## config.mk

```make
export PLATFORM = ihp-sg13g2
export DESIGN_NAME = led_message_scroller
export DESIGN_NICKNAME = d
export VERILOG_FILES = /design/src/rtl/led_message_scroller_pkg.sv /design/src/rtl/led_message_scroller_debouncer.sv /design/src/rtl/led_message_scroller.sv
export SDC_FILE = /design/constraint.sdc
export NUM_CORES = 1
export LEC_CHECK = 0
export BUFFER_PORTS_ARGS = -buffer_cell sg13g2_buf_4
export CAP_MARGIN = 20
export CORE_UTILIZATION = 40
export DETAILED_ROUTE_END_ITERATION = 12
export PLACE_DENSITY = 0.7
export SLEW_MARGIN = 20
export SYNTH_ARGS = -nofsm -noshare
export SYNTH_HDL_FRONTEND = slang
export SYNTH_SLANG_ARGS = --single-unit
```

## constraint.sdc

```tcl
create_clock -name clk -period 3.25 [get_ports clk]
set_input_delay 0.65 -clock clk [delete_from_list [all_inputs] [get_ports clk]]
set_output_delay 0.65 -clock clk [all_outputs]
set_load 0.02 [all_outputs]
```

## src/rtl/led_message_scroller_pkg.sv

```systemverilog
// Shared constants and message ROM for the LED message scroller.
package led_scroller_pkg;

  localparam int unsigned MSG_LEN = 16;
  localparam int unsigned CHAR_W  = 4;
  localparam int unsigned POS_W   = 4;

  typedef logic [CHAR_W-1:0] char_t;
  typedef logic [POS_W-1:0]  pos_t;

  // Message ROM, entry i at MSG[i]; default content MSG[i] = i.
  localparam logic [MSG_LEN-1:0][CHAR_W-1:0] MSG = 64'hFEDC_BA98_7654_3210;

  // Character at window offset 'ofs' from start position 'p' (wraps mod 16).
  function automatic char_t msg_at(input pos_t p, input pos_t ofs);
    pos_t idx;
    idx = p + ofs;
    return MSG[idx];
  endfunction

endpackage

```

## src/rtl/led_message_scroller_debouncer.sv

```systemverilog
// Button debouncer: 2-flop synchronizer, stability counter, rising-edge press pulse.
module button_debouncer #(
  parameter int unsigned DEBOUNCE_CYCLES = 1000000
) (
  input  logic clk,
  input  logic reset,
  input  logic i_button,
  output logic o_press
);

  localparam int unsigned CNT_W = (DEBOUNCE_CYCLES > 1) ? $clog2(DEBOUNCE_CYCLES) : 1;
  localparam logic [CNT_W-1:0] CNT_MAX = CNT_W'(DEBOUNCE_CYCLES - 1);

  logic [1:0]       r_sync;
  logic [CNT_W-1:0] r_cnt;
  logic             r_stable;
  logic             r_stable_d;
  logic             r_press;
  logic             w_btn_s;

  assign w_btn_s = r_sync[1];
  assign o_press = r_press;

  // Synchronize, count disagreeing cycles, toggle the accepted level when the count completes.
  always_ff @(posedge clk or posedge reset) begin
    if (reset) begin
      r_sync     <= 2'b00;
      r_cnt      <= '0;
      r_stable   <= 1'b0;
      r_stable_d <= 1'b0;
      r_press    <= 1'b0;
    end else begin
      r_sync     <= {r_sync[0], i_button};
      r_stable_d <= r_stable;
      r_press    <= r_stable & ~r_stable_d;
      if (w_btn_s != r_stable) begin
        if (r_cnt == CNT_MAX) begin
          r_stable <= ~r_stable;
          r_cnt    <= '0;
        end else begin
          r_cnt <= r_cnt + CNT_W'(1);
        end
      end else begin
        r_cnt <= '0;
      end
    end
  end

endmodule

```

## src/rtl/led_message_scroller.sv

```systemverilog
// Four-character scrolling window over the message ROM, advanced by debounced presses.
// Optional feature macro: SCROLL_AUTO_EN adds a periodic auto-advance every AUTO_PERIOD cycles.
module led_message_scroller
  import led_scroller_pkg::*;
#(
  parameter int unsigned DEBOUNCE_CYCLES = 1000000,
  parameter int unsigned AUTO_PERIOD     = 50000000
) (
  input  logic       clk,
  input  logic       reset,
  input  logic       button,
  output logic [3:0] char3,
  output logic [3:0] char2,
  output logic [3:0] char1,
  output logic [3:0] char0,
  output logic [3:0] pos,
  output logic       update
);

  logic  w_press;
  logic  w_tick;
  logic  w_advance;
  pos_t  w_next_pos;
  pos_t  r_pos;
  char_t r_char3, r_char2, r_char1, r_char0;
  logic  r_update;

  button_debouncer #(
    .DEBOUNCE_CYCLES(DEBOUNCE_CYCLES)
  ) u_debouncer (
    .clk     (clk),
    .reset   (reset),
    .i_button(button),
    .o_press (w_press)
  );

`ifdef SCROLL_AUTO_EN
  localparam int unsigned AUTO_W = (AUTO_PERIOD > 1) ? $clog2(AUTO_PERIOD) : 1;
  localparam logic [AUTO_W-1:0] AUTO_MAX = AUTO_W'(AUTO_PERIOD - 1);

  logic [AUTO_W-1:0] r_auto_cnt;

  assign w_tick = (r_auto_cnt == AUTO_MAX);

  // Free-running auto timer; a press restarts the period.
  always_ff @(posedge clk or posedge reset) begin
    if (reset) begin
      r_auto_cnt <= '0;
    end else if (w_press || w_tick) begin
      r_auto_cnt <= '0;
    end else begin
      r_auto_cnt <= r_auto_cnt + AUTO_W'(1);
    end
  end
`else
  assign w_tick = 1'b0;
`endif

  // Press and tick together still advance by one.
  assign w_advance  = w_press | w_tick;
  assign w_next_pos = r_pos + POS_W'(1);

  // Window position, character registers and update strobe.
  always_ff @(posedge clk or posedge reset) begin
    if (reset) begin
      r_pos    <= '0;
      r_char3  <= MSG[0];
      r_char2  <= MSG[1];
      r_char1  <= MSG[2];
      r_char0  <= MSG[3];
      r_update <= 1'b0;
    end else begin
      r_update <= w_advance;
      if (w_advance) begin
        r_pos   <= w_next_pos;
        r_char3 <= msg_at(w_next_pos, POS_W'(0));
        r_char2 <= msg_at(w_next_pos, POS_W'(1));
        r_char1 <= msg_at(w_next_pos, POS_W'(2));
        r_char0 <= msg_at(w_next_pos, POS_W'(3));
      end
    end
  end

  assign pos    = r_pos;
  assign char3  = r_char3;
  assign char2  = r_char2;
  assign char1  = r_char1;
  assign char0  = r_char0;
  assign update = r_update;

endmodule

```

## After elaboration in Yosys (flattened, before gate mapping)

Memory sizes are Yosys's and may differ from the RTL's. A register that Yosys moved wholly into a read port is not among the register bits.
Cells that the tools add are included.

| operators by class | value |
|---|---|
| add/sub/neg operators | 5 |
| equal/unequal tests | 2 |
| mux-type cells | 2 |
| bitwise logic cells | 3 |
| reductions and logical operators | 1 |

Operators by type and width:

| cell | count |
|---|---|
| two-way mux 20 bit | 2 |
| adder 20 x 1 -> 20 bit (second input constant) | 1 |
| == test 20 bit (second input constant) | 1 |
| adder 4 x 1 -> 4 bit (second input constant) | 2 |
| adder 4 x 2 -> 4 bit (second input constant) | 2 |
| NOT 1 bit | 2 |
| AND reduction 2 bit | 1 |
| AND 1 bit | 1 |
| != test 1 bit | 1 |

| word-level totals | value |
|---|---|
| flip-flop bits (word level) | 30 |
| memory bits (read-only) | 256 |
| bits of input ports | 3 |
| output and inout bits | 21 |
| logic and storage cells | 24 |
| memories | 4 |

Memories:

| memory | words | width | rd ports | clocked after Yosys merged registers in | wr ports | RTL line | text |
|---|---|---|---|---|---|---|---|
| (no name shown) | 16 | 4 | 1 | 1 | 0 | led_message_scroller_pkg.sv:18 | `return MSG[idx];` |
| (no name shown) | 16 | 4 | 1 | 1 | 0 | led_message_scroller_pkg.sv:18 |  |
| (no name shown) | 16 | 4 | 1 | 1 | 0 | led_message_scroller_pkg.sv:18 |  |
| (no name shown) | 16 | 4 | 1 | 1 | 0 | led_message_scroller_pkg.sv:18 |  |

## Depth between registers and ports, before layout

Gate-level depths: netlist (run 1).

| depth | value |
|---|---|
| depth in word-level cells | 3 |
| depth in mapped cells | 5 |
| mapped depth without buffers | 4 |

## By module

Synthesis (run 1) repeated with hierarchy kept, for this count alone.

| unflattened totals | value |
|---|---|
| cell total of the unflattened synthesis | 177 |
| area total of the unflattened synthesis | 3367.5 um^2 |

By module, submodules not included:

| module | instances | cells each | area an instance (um^2) | seq. area each (um^2) |
|---|---|---|---|---|
| button_debouncer | 1 | 113 | 2153.7 | 1224.7 |
| led_message_scroller | 1 | 64 | 1213.8 | 734.8 |

## Least setup slack after synthesis (run 1)

No wires, ideal clock.

| timing path | value |
|---|---|
| path kind | reg-to-output |
| start point | reg char1[0] (netlist name) |
| end point | out char3[0] |
| arrival time | 444 ps |
| data required time | 2600 ps |
| path slack | 2156 ps |
| cell stages (with the launch flop) | 2 |
| path buffers | 1 |
| cell sequence | dfrbpq_1 buf_1 |

RTL lines:

| element | RTL line | text |
|---|---|---|
| to (decl) | led_message_scroller.sv:12 | `output logic [3:0] char3,` |

## Worst setup path after layout (run 1)

| timing path | value |
|---|---|
| start point | reg u_debouncer.r_cnt[0] |
| end point | reg u_debouncer.r_cnt[19] |

| on the way | value |
|---|---|
| cells in the longest elaborated chain, start to end | 3 |
| elaborated cells between the ends (all ways) | 4 |
| classes of those cells | add/sub: 1; eq/ne: 1; mux: 2 |

Ends and longest elaborated chain:

| element | RTL line | text |
|---|---|---|
| from (decl) | led_message_scroller_debouncer.sv:15 | `logic [CNT_W-1:0] r_cnt;` |
| from (signal assigned) | led_message_scroller_debouncer.sv:41 | `r_cnt <= r_cnt + CNT_W'(1);` |
| adder 20 x 1 -> 20 bit or == test 20 bit (tied branches) | led_message_scroller_debouncer.sv:41, led_message_scroller_debouncer.sv:37 |  |
| two-way mux 20 bit * | led_message_scroller_debouncer.sv:37 | `if (r_cnt == CNT_MAX) begin` |
| two-way mux 20 bit * | led_message_scroller_debouncer.sv:36 | `if (w_btn_s != r_stable) begin` |

Every way passes the cells marked *; elsewhere a longest branch is shown, timed or not.
A chain may end at the register's enable or synchronous reset.

==> flow_metrics.py, run 1 <==
metrics = {
    "power_and_ir_drop": {
        "p_leak_nw": 275,
        "p_seq_frac": 0.757,
        "clkPwrFrac": 0.227,
        "vdd_drop_max_v": 0.00202,
        "p_int_mw": 0.774,
        "switching_share": 0.126,
        "p_total_mw": 0.886,
        "power_switching_mw": 0.112,
        "combPwrFrac": 0.016,
        "power_density_mw_per_mm2": 235,
    },
    "worst_setup_path": {
        "crit_fanout": 8,
        "worstPathRequired_ns": 3.33,
        "path_class": "reg -> reg",
        "critPathCaptureType": "register",
        "crit_path_start_kind": "register",
        "worstPathArrival_ns": 1.49,
    },
    "cts": {
        "clock_tree.buffer_depth": 2,
        "cts_tree": "built",
        "h-tree-depth": 3,
        "clock-sinks": 40,
        "cts_setup_buffers": 0,
        "cts.reportedPaths.clkPinSlew_ns": 0.04,
        "cts-root-buf": "buf_4",
        "ctsResizeCount": 0,
        "clk_latency_ns": 0.22,
        "hold_buffers": 0,
        "cts_buffers": 9,
    },
    "detailed_routing": {
        "final_antenna_net_count": 0,
        "drcViolationCount": 0,
        "vias": 1179,
        "metal2_length_mm": 2.48,
        "wl_per_cell_um": 22.0,
        "avgViaCountPerCell": 5.70,
        "dr_wl_metal4_um": 22,
        "first_pass_iters": 4,
        "finalWirelength_mm": 4.55,
        "metal3_length_mm": 2.04,
        "drt-initial-drc-count": 22,
    },
    "floorplanning": {
        "die_h_um": 126,
        "io_pins": 24,
        "initial_core_util": 0.422,
        "die_area_mm2": 0.0159,
        "rows": 23,
        "die_x_um": 126,
        "taps": 0,
        "core_mm2": 0.00789,
    },
    "yosys": {
        "ys_ff_latch": 40,
        "synth_comb_area_leader": "simple AND/OR/NAND/NOR gates",
        "synth.distinct_cells": 24,
        "syn_area_mm2": 0.00333,
        "ys_warn_count": 1,
        "netlist_instances": 176,
        "seq_area_frac_synth": 0.589,
        "synth_fp_nets": 179,
        "syn_area_per_cell_um2": 18.9,
        "synth-simple-area-share": 0.183,
        "synth_compound_area_frac": 0.0381,
        "synth_xor_area_frac": 0.109,
        "synthMuxAreaShare": 0.0327,
    },
    "outcome": {
        "status": "completed",
    },
    "job": {
        "maxCapViolCount": 0,
    },
    "global_route": {
        "grt_pass1_vias": 1185,
        "grt_pass1_wl_mm": 7.25,
        "grt_max_degree": 9,
        "antenna_found_initial": 0,
        "grt_usage": 0.0424,
        "grt_overflow": 0,
    },
    "timing": {
        "setup_viol": 0,
        "final.setup_skew_ns": 0.00482,
        "rsz0062_at_grt": "false",
        "tns_ns": 0,
        "min_period_over_period": 0.433,
        "max_clock_freq_mhz": 711,
        "hold_viol": 0,
        "worst_pin_slew_ns": 0.498,
        "drv_fanout": 0,
        "maxSlewViolCount": 0,
        "fin_crit_ns": 1.41,
        "max_slew_margin": 0.801,
    },
    "finish": {
        "syn_to_final_growth_pct": 13.3,
        "drive_gt1_frac": 0.164,
        "fillers": 461,
        "final_nets": 212,
        "antenna_cells": 0,
    },
    "place": {
        "gp_congestion": 0.436,
        "portBuffers": 23,
        "hpwl_mm": 3.43,
    },
    "hold_path": {
        "worst_hold_path_type": "reg -> reg",
    },
}
-- placed cells by master, fill, tap and decap left out --
| cell | netlist | final |
|---|---|---|
| nand2b_1 | 3 | 3 |
| and2_1 | 1 | 1 |
| nand4_1 | 5 | 5 |
| a21oi_1 | 9 | 9 |
| nand2_1 | 10 | 10 |
| mux2_1 | 6 | 6 |
| nand3b_1 | 1 | 1 |
| xnor2_1 | 18 | 18 |
| nor3_1 | 2 | 2 |
| nor2b_1 | 4 | 4 |
| inv_1 | 10 | 10 |
| nor2_1 | 27 | 27 |
| or4_1 | 2 | 2 |
| or3_1 | 2 | 2 |
| or2_1 | 1 | 1 |
| buf_1 | 11 | 12 |
| dfrbpq_1 | 40 | 40 |
| xor2_1 | 7 | 7 |
| nand3_1 | 4 | 4 |
| buf_4 | 2 | 32 |
| nor4_2 | 1 | 1 |
| nor4_1 | 4 | 4 |
| and4_2 | 1 | 1 |
| o21ai_1 | 5 | 5 |
-- through the flow --
step | setup slack [ns] | instances | util | hold slack [ns] | cell area [um2]
4_1_cts | 1.84 | 207 | 0.478 | 0.208 | 3770
6_report | 1.84 | 207 | 0.478 | 0.208 | 3770
5_1_grt | 1.73 | 207 | 0.478 | 0.207 | 3770
2_1_floorplan | 1.70 | 176 | - | 0.184 | 3330
3_5_place_dp | 1.62 | 198 | 0.462 | 0.197 | 3640
3_3_place_gp | 1.64 | 198 | 0.462 | 0.195 | 3640
-- cell type report --
class / instances / area [um2] / share of cell area
Inverter: 10 / 54.4 / 0.0144
Sequential cell: 40 / 1960 / 0.519
Timing Repair Buffer: 35 / 421 / 0.112
Clock buffer: 9 / 131 / 0.0346
Multi-Input combinational cell: 113 / 1210 / 0.320
-- cells in the mapped netlist (all sizes together) --
cell type | instances | share of area
dfrbpq | 40 | 0.59
or4 | 2 | 0.0087
or2 | 1 | 0.0027
xnor2 | 18 | 0.078
mux2 | 6 | 0.033
nor4 | 5 | 0.020
and2 | 1 | 0.0027
xor2 | 7 | 0.031
o21ai | 5 | 0.014
nand2 | 10 | 0.022
nand2b | 3 | 0.0082
inv | 10 | 0.016
a21oi | 9 | 0.025
nor2b | 4 | 0.011
nand3 | 4 | 0.011
nor3 | 2 | 0.0054
and4 | 1 | 0.0049
or3 | 2 | 0.0076
nand4 | 5 | 0.016
nor2 | 27 | 0.059
nand3b | 1 | 0.0038
buf | 13 | 0.033
-- power by group through the flow --
stage                     logic [mW]  registers (mW)  clock network [mW]
final                         0.0143           0.671               0.201
after global routing          0.0161           0.670               0.226
after CTS                     0.0146           0.671               0.206
after detailed placement      0.0145           0.679                   0
after global placement        0.0142           0.679                   0
after floorplan              0.00920           0.678                   0
-- worst paths after layout --
kind                                                        end  cells after the start                            start  slack [ns]
min in group asynchronous         u_debouncer.o_press$_DFF_PP0_                      2                            reset        0.70
worst min-delay path            u_debouncer.r_sync[1]$_DFF_PP0_                      0  u_debouncer.r_sync[0]$_DFF_PP0_        0.21
worst max-delay path            u_debouncer.r_cnt[19]$_DFF_PP0_                      4   u_debouncer.r_cnt[0]$_DFF_PP0_        1.84
max in group asynchronous       u_debouncer.r_cnt[19]$_DFF_PP0_                      5                            reset        1.86
worst min register to register  u_debouncer.r_sync[1]$_DFF_PP0_                      0  u_debouncer.r_sync[0]$_DFF_PP0_        0.21
worst max register to register  u_debouncer.r_cnt[19]$_DFF_PP0_                      4   u_debouncer.r_cnt[0]$_DFF_PP0_        1.84
-- registers in the layout (all words and copies together), names as in the netlist, 2 cells and up --
register            flops
char0                   4
char1                   4
char2                   3
pos                     3
u_debouncer.r_cnt      20
u_debouncer.r_sync      2
-- kinds of logic (layout without fill, tap and decap cells) --
kind of cell / after synthesis / after routing
and+or+nand+nor: 68 / 68
DFF: 40 / 40
xor gates and xnor gates: 25 / 25
buffers and inverters: 23 / 54
AOI/OAI and AO/OA: 14 / 14
muxes: 6 / 6
-- metal layers --
layer	global-route usage	part of all wire
Metal2	0.108	0.55
Metal3	0.0664	0.45
Metal4	0	0.0048
Metal5	0	0
-- worst max-delay path, stage by stage (launching register included) --
cell      delay [ns]
dfrbpq_1        0.24
nand4_1         0.44
or4_1           0.36
or3_1           0.15
a21oi_1         0.08
No activity file was read; power rests on OpenSTA's default activity.
==> inputs of run 2 (changes only) <==
Settings changed: ABC_AREA set to 1.
Clock period 3.25 ns to 1.3 ns, I/O delays scaled along.
==> flow_metrics.py, run 2 <==
metrics = {
    "cts": {
        "clock_tree.buffer_depth": 2,
        "cts_tree": "built",
        "h-tree-depth": 3,
        "cts-root-buf": "buf_4",
        "clock-sinks": 40,
        "cts.reportedPaths.clkPinSlew_ns": 0.04,
        "cts_buffers": 9,
        "clk_latency_ns": 0.22,
    },
    "worst_setup_path": {
        "worstPathRequired_ns": 1.40,
        "path_class": "reg -> reg",
        "crit_path_start_kind": "register",
        "rrSetupSlack_ns": -0.26,
        "worstPathArrival_ns": 1.67,
        "crit_fanout": 2,
        "critPathCaptureType": "register",
    },
    "finish": {
        "antenna_cells": 0,
        "syn_to_final_growth_pct": 29.6,
        "fillers": 420,
        "final_util": 0.532,
        "drive_gt1_frac": 0.243,
        "final_nets": 261,
        "largest_reg_flops": 20,
        "final_common_cell": "buf_1",
        "multi_input_area_mm2": 0.00104,
        "layout_common_cells": "56 x buf_1, 36 x dfrbpq_1, 33 x buf_4",
        "largest-register": "u_debouncer.r_cnt",
        "seqCellArea_mm2": 0.00197,
    },
    "floorplanning": {
        "io_pins": 24,
        "die_x_um": 124,
        "rows": 23,
        "taps": 0,
        "core_mm2": 0.00768,
        "die_area_mm2": 0.0153,
        "die_h_um": 124,
        "initial_core_util": 0.410,
    },
    "power_and_ir_drop": {
        "power_density_mw_per_mm2": 565,
        "p_leak_nw": 248,
        "p_total_mw": 2.31,
        "vdd_drop_max_v": 0.00384,
    },
    "yosys": {
        "netlist.area_leader.share": 0.622,
        "netlist_instances": 179,
        "synth_fp_nets": 182,
        "synth.distinct_cells": 23,
        "synth_ff_type": "dfrbpq_1",
        "syn_area_per_cell_um2": 17.6,
        "syn_area_mm2": 0.00315,
        "synthTopCellsByCount": "40 x dfrbpq_1, 31 x nor2_1, 26 x inv_1",
        "yosysMostFrequentCell": "dfrbpq_1",
        "ys_warn_count": 1,
        "seq_area_frac_synth": 0.622,
        "synthTopCellsByArea": "dfrbpq_1 62%, nor2_1 7.1%, nor3_1 4.9%",
        "ys_ff_latch": 40,
        "synth_area_leader_cell": "dfrbpq_1",
    },
    "global_route": {
        "grt_pass1_wl_mm": 8.37,
        "grt_overflow": 0,
        "grt_pass1_vias": 1400,
        "grt_usage": 0.0484,
        "use_metal3": 0.0720,
        "gr-usage-metal4": 0,
        "antenna_found_initial": 0,
        "grt_util_metal2": 0.129,
        "grt.busiest_layer": "Metal2",
        "grt_max_degree": 9,
    },
    "detailed_routing": {
        "final_antenna_net_count": 0,
        "avgViaCountPerCell": 5.13,
        "first_pass_iters": 6,
        "vias": 1350,
        "drt-initial-drc-count": 84,
        "wl_per_cell_um": 18.9,
        "drcViolationCount": 0,
        "finalWirelength_mm": 4.97,
    },
    "outcome": {
        "violations": "negative setup slack",
        "status": "finished, violations left",
    },
    "timing": {
        "hold_viol": 0,
        "max_clock_freq_mhz": 639,
        "tns_ns": -1.37,
        "setup_viol": 7,
        "fin_ws_ns": -0.265,
        "hold_ws_ns": 0.121,
        "drv_fanout": 0,
        "final.setup_skew_ns": 0.00217,
        "fin_crit_ns": 1.56,
        "max_slew_margin": 0.915,
        "maxSlewViolCount": 0,
        "worst_pin_slew_ns": 0.213,
        "rsz0062_at_grt": "true",
        "min_period_over_period": 1.20,
    },
    "job": {
        "maxCapViolCount": 0,
    },
    "place": {
        "portBuffers": 23,
        "gp_congestion": 0.492,
        "hpwl_mm": 3.54,
        "pre_cts_ws_ns": -0.178,
    },
    "hold_path": {
        "worst_hold_path_type": "in -> reg",
    },
}
## run 2: cell types whose count changed in the layout (fill, tap and decap cells not counted), sizes merged, moves of 4 or more
cell	delta
a21o	+4
nor2	+5
inv	+16
xor2	-4
nor3	+19
xnor2	-14
buf	+48
mux2	-5
a21oi	-4
nand2	+4
## run 2: where the power goes
group | total (mW) | internal, mW | switching [mW]
logic | 0.0486 | 0.0188 | 0.0297
clock network | 0.586 | 0.314 | 0.272
registers | 1.67 | 1.67 | 0.00310
## run 2: final cells by class
class	count	share of cell area
Inverter	26	0.0373
Clock buffer	16	0.0444
Multi-Input combinational cell	105	0.254
Sequential cell	40	0.481
Timing Repair Buffer	76	0.183
## run 2: critical path, stage by stage (launching register included)
cell and delay (ns):
dfrbpq_2 0.19, buf_1 0.07, buf_1 0.07, buf_1 0.06, buf_1 0.06, buf_1 0.06, buf_1 0.07, buf_1 0.06
buf_1 0.06, buf_1 0.06, buf_1 0.06, buf_1 0.06, buf_1 0.06, buf_1 0.06, buf_1 0.07, buf_1 0.07
buf_1 0.06, buf_1 0.06, buf_1 0.06, nor2_1 0.04, nor3_2 0.06
## run 2: routing by layer
layer   up-vias  wire, um
Metal1      764         -
Metal2      571      2840
Metal3       15      2090
Metal4        0        43
Metal5        -         0
## run 2: cell families after synthesis
group                     count (synthesis)  synth area share
DFF                                      40             0.622
buffers and inverters                    34            0.0633
and+or+nand+nor                          80             0.223
AOI/OAI and AO/OA                        17            0.0535
xor gates and xnor gates                  7            0.0322
muxes                                     1           0.00576
## run 2: what timing repair did
action                                  CTS  global route
pin swaps                                 8             5
gates resized for setup                  13             7
hold buffers                              0             0
setup buffers                            24            22
endpoints found under the setup margin    6            13
## run 2: stage by stage
step           std cells  instance area, um2
2_1_floorplan        179                3150
3_3_place_gp         226                3690
3_5_place_dp         226                3690
4_1_cts              256                4020
5_1_grt              263                4090
6_report             263                4090
## run 2: path summary, 6_finish.rpt
path	start	to	cells past startpoint
max	u_debouncer.r_cnt[3]$_DFF_PP0_	u_debouncer.r_cnt[3]$_DFF_PP0_	20
min	button	u_debouncer.r_sync[0]$_DFF_PP0_	1
max reg2reg	u_debouncer.r_cnt[3]$_DFF_PP0_	u_debouncer.r_cnt[3]$_DFF_PP0_	20
min reg2reg	u_debouncer.r_sync[0]$_DFF_PP0_	u_debouncer.r_sync[1]$_DFF_PP0_	0
max in group asynchronous	reset	char0[1]$_DFFE_PP1P_	3
min in group asynchronous	reset	char1[0]$_DFFE_PP0P_	2
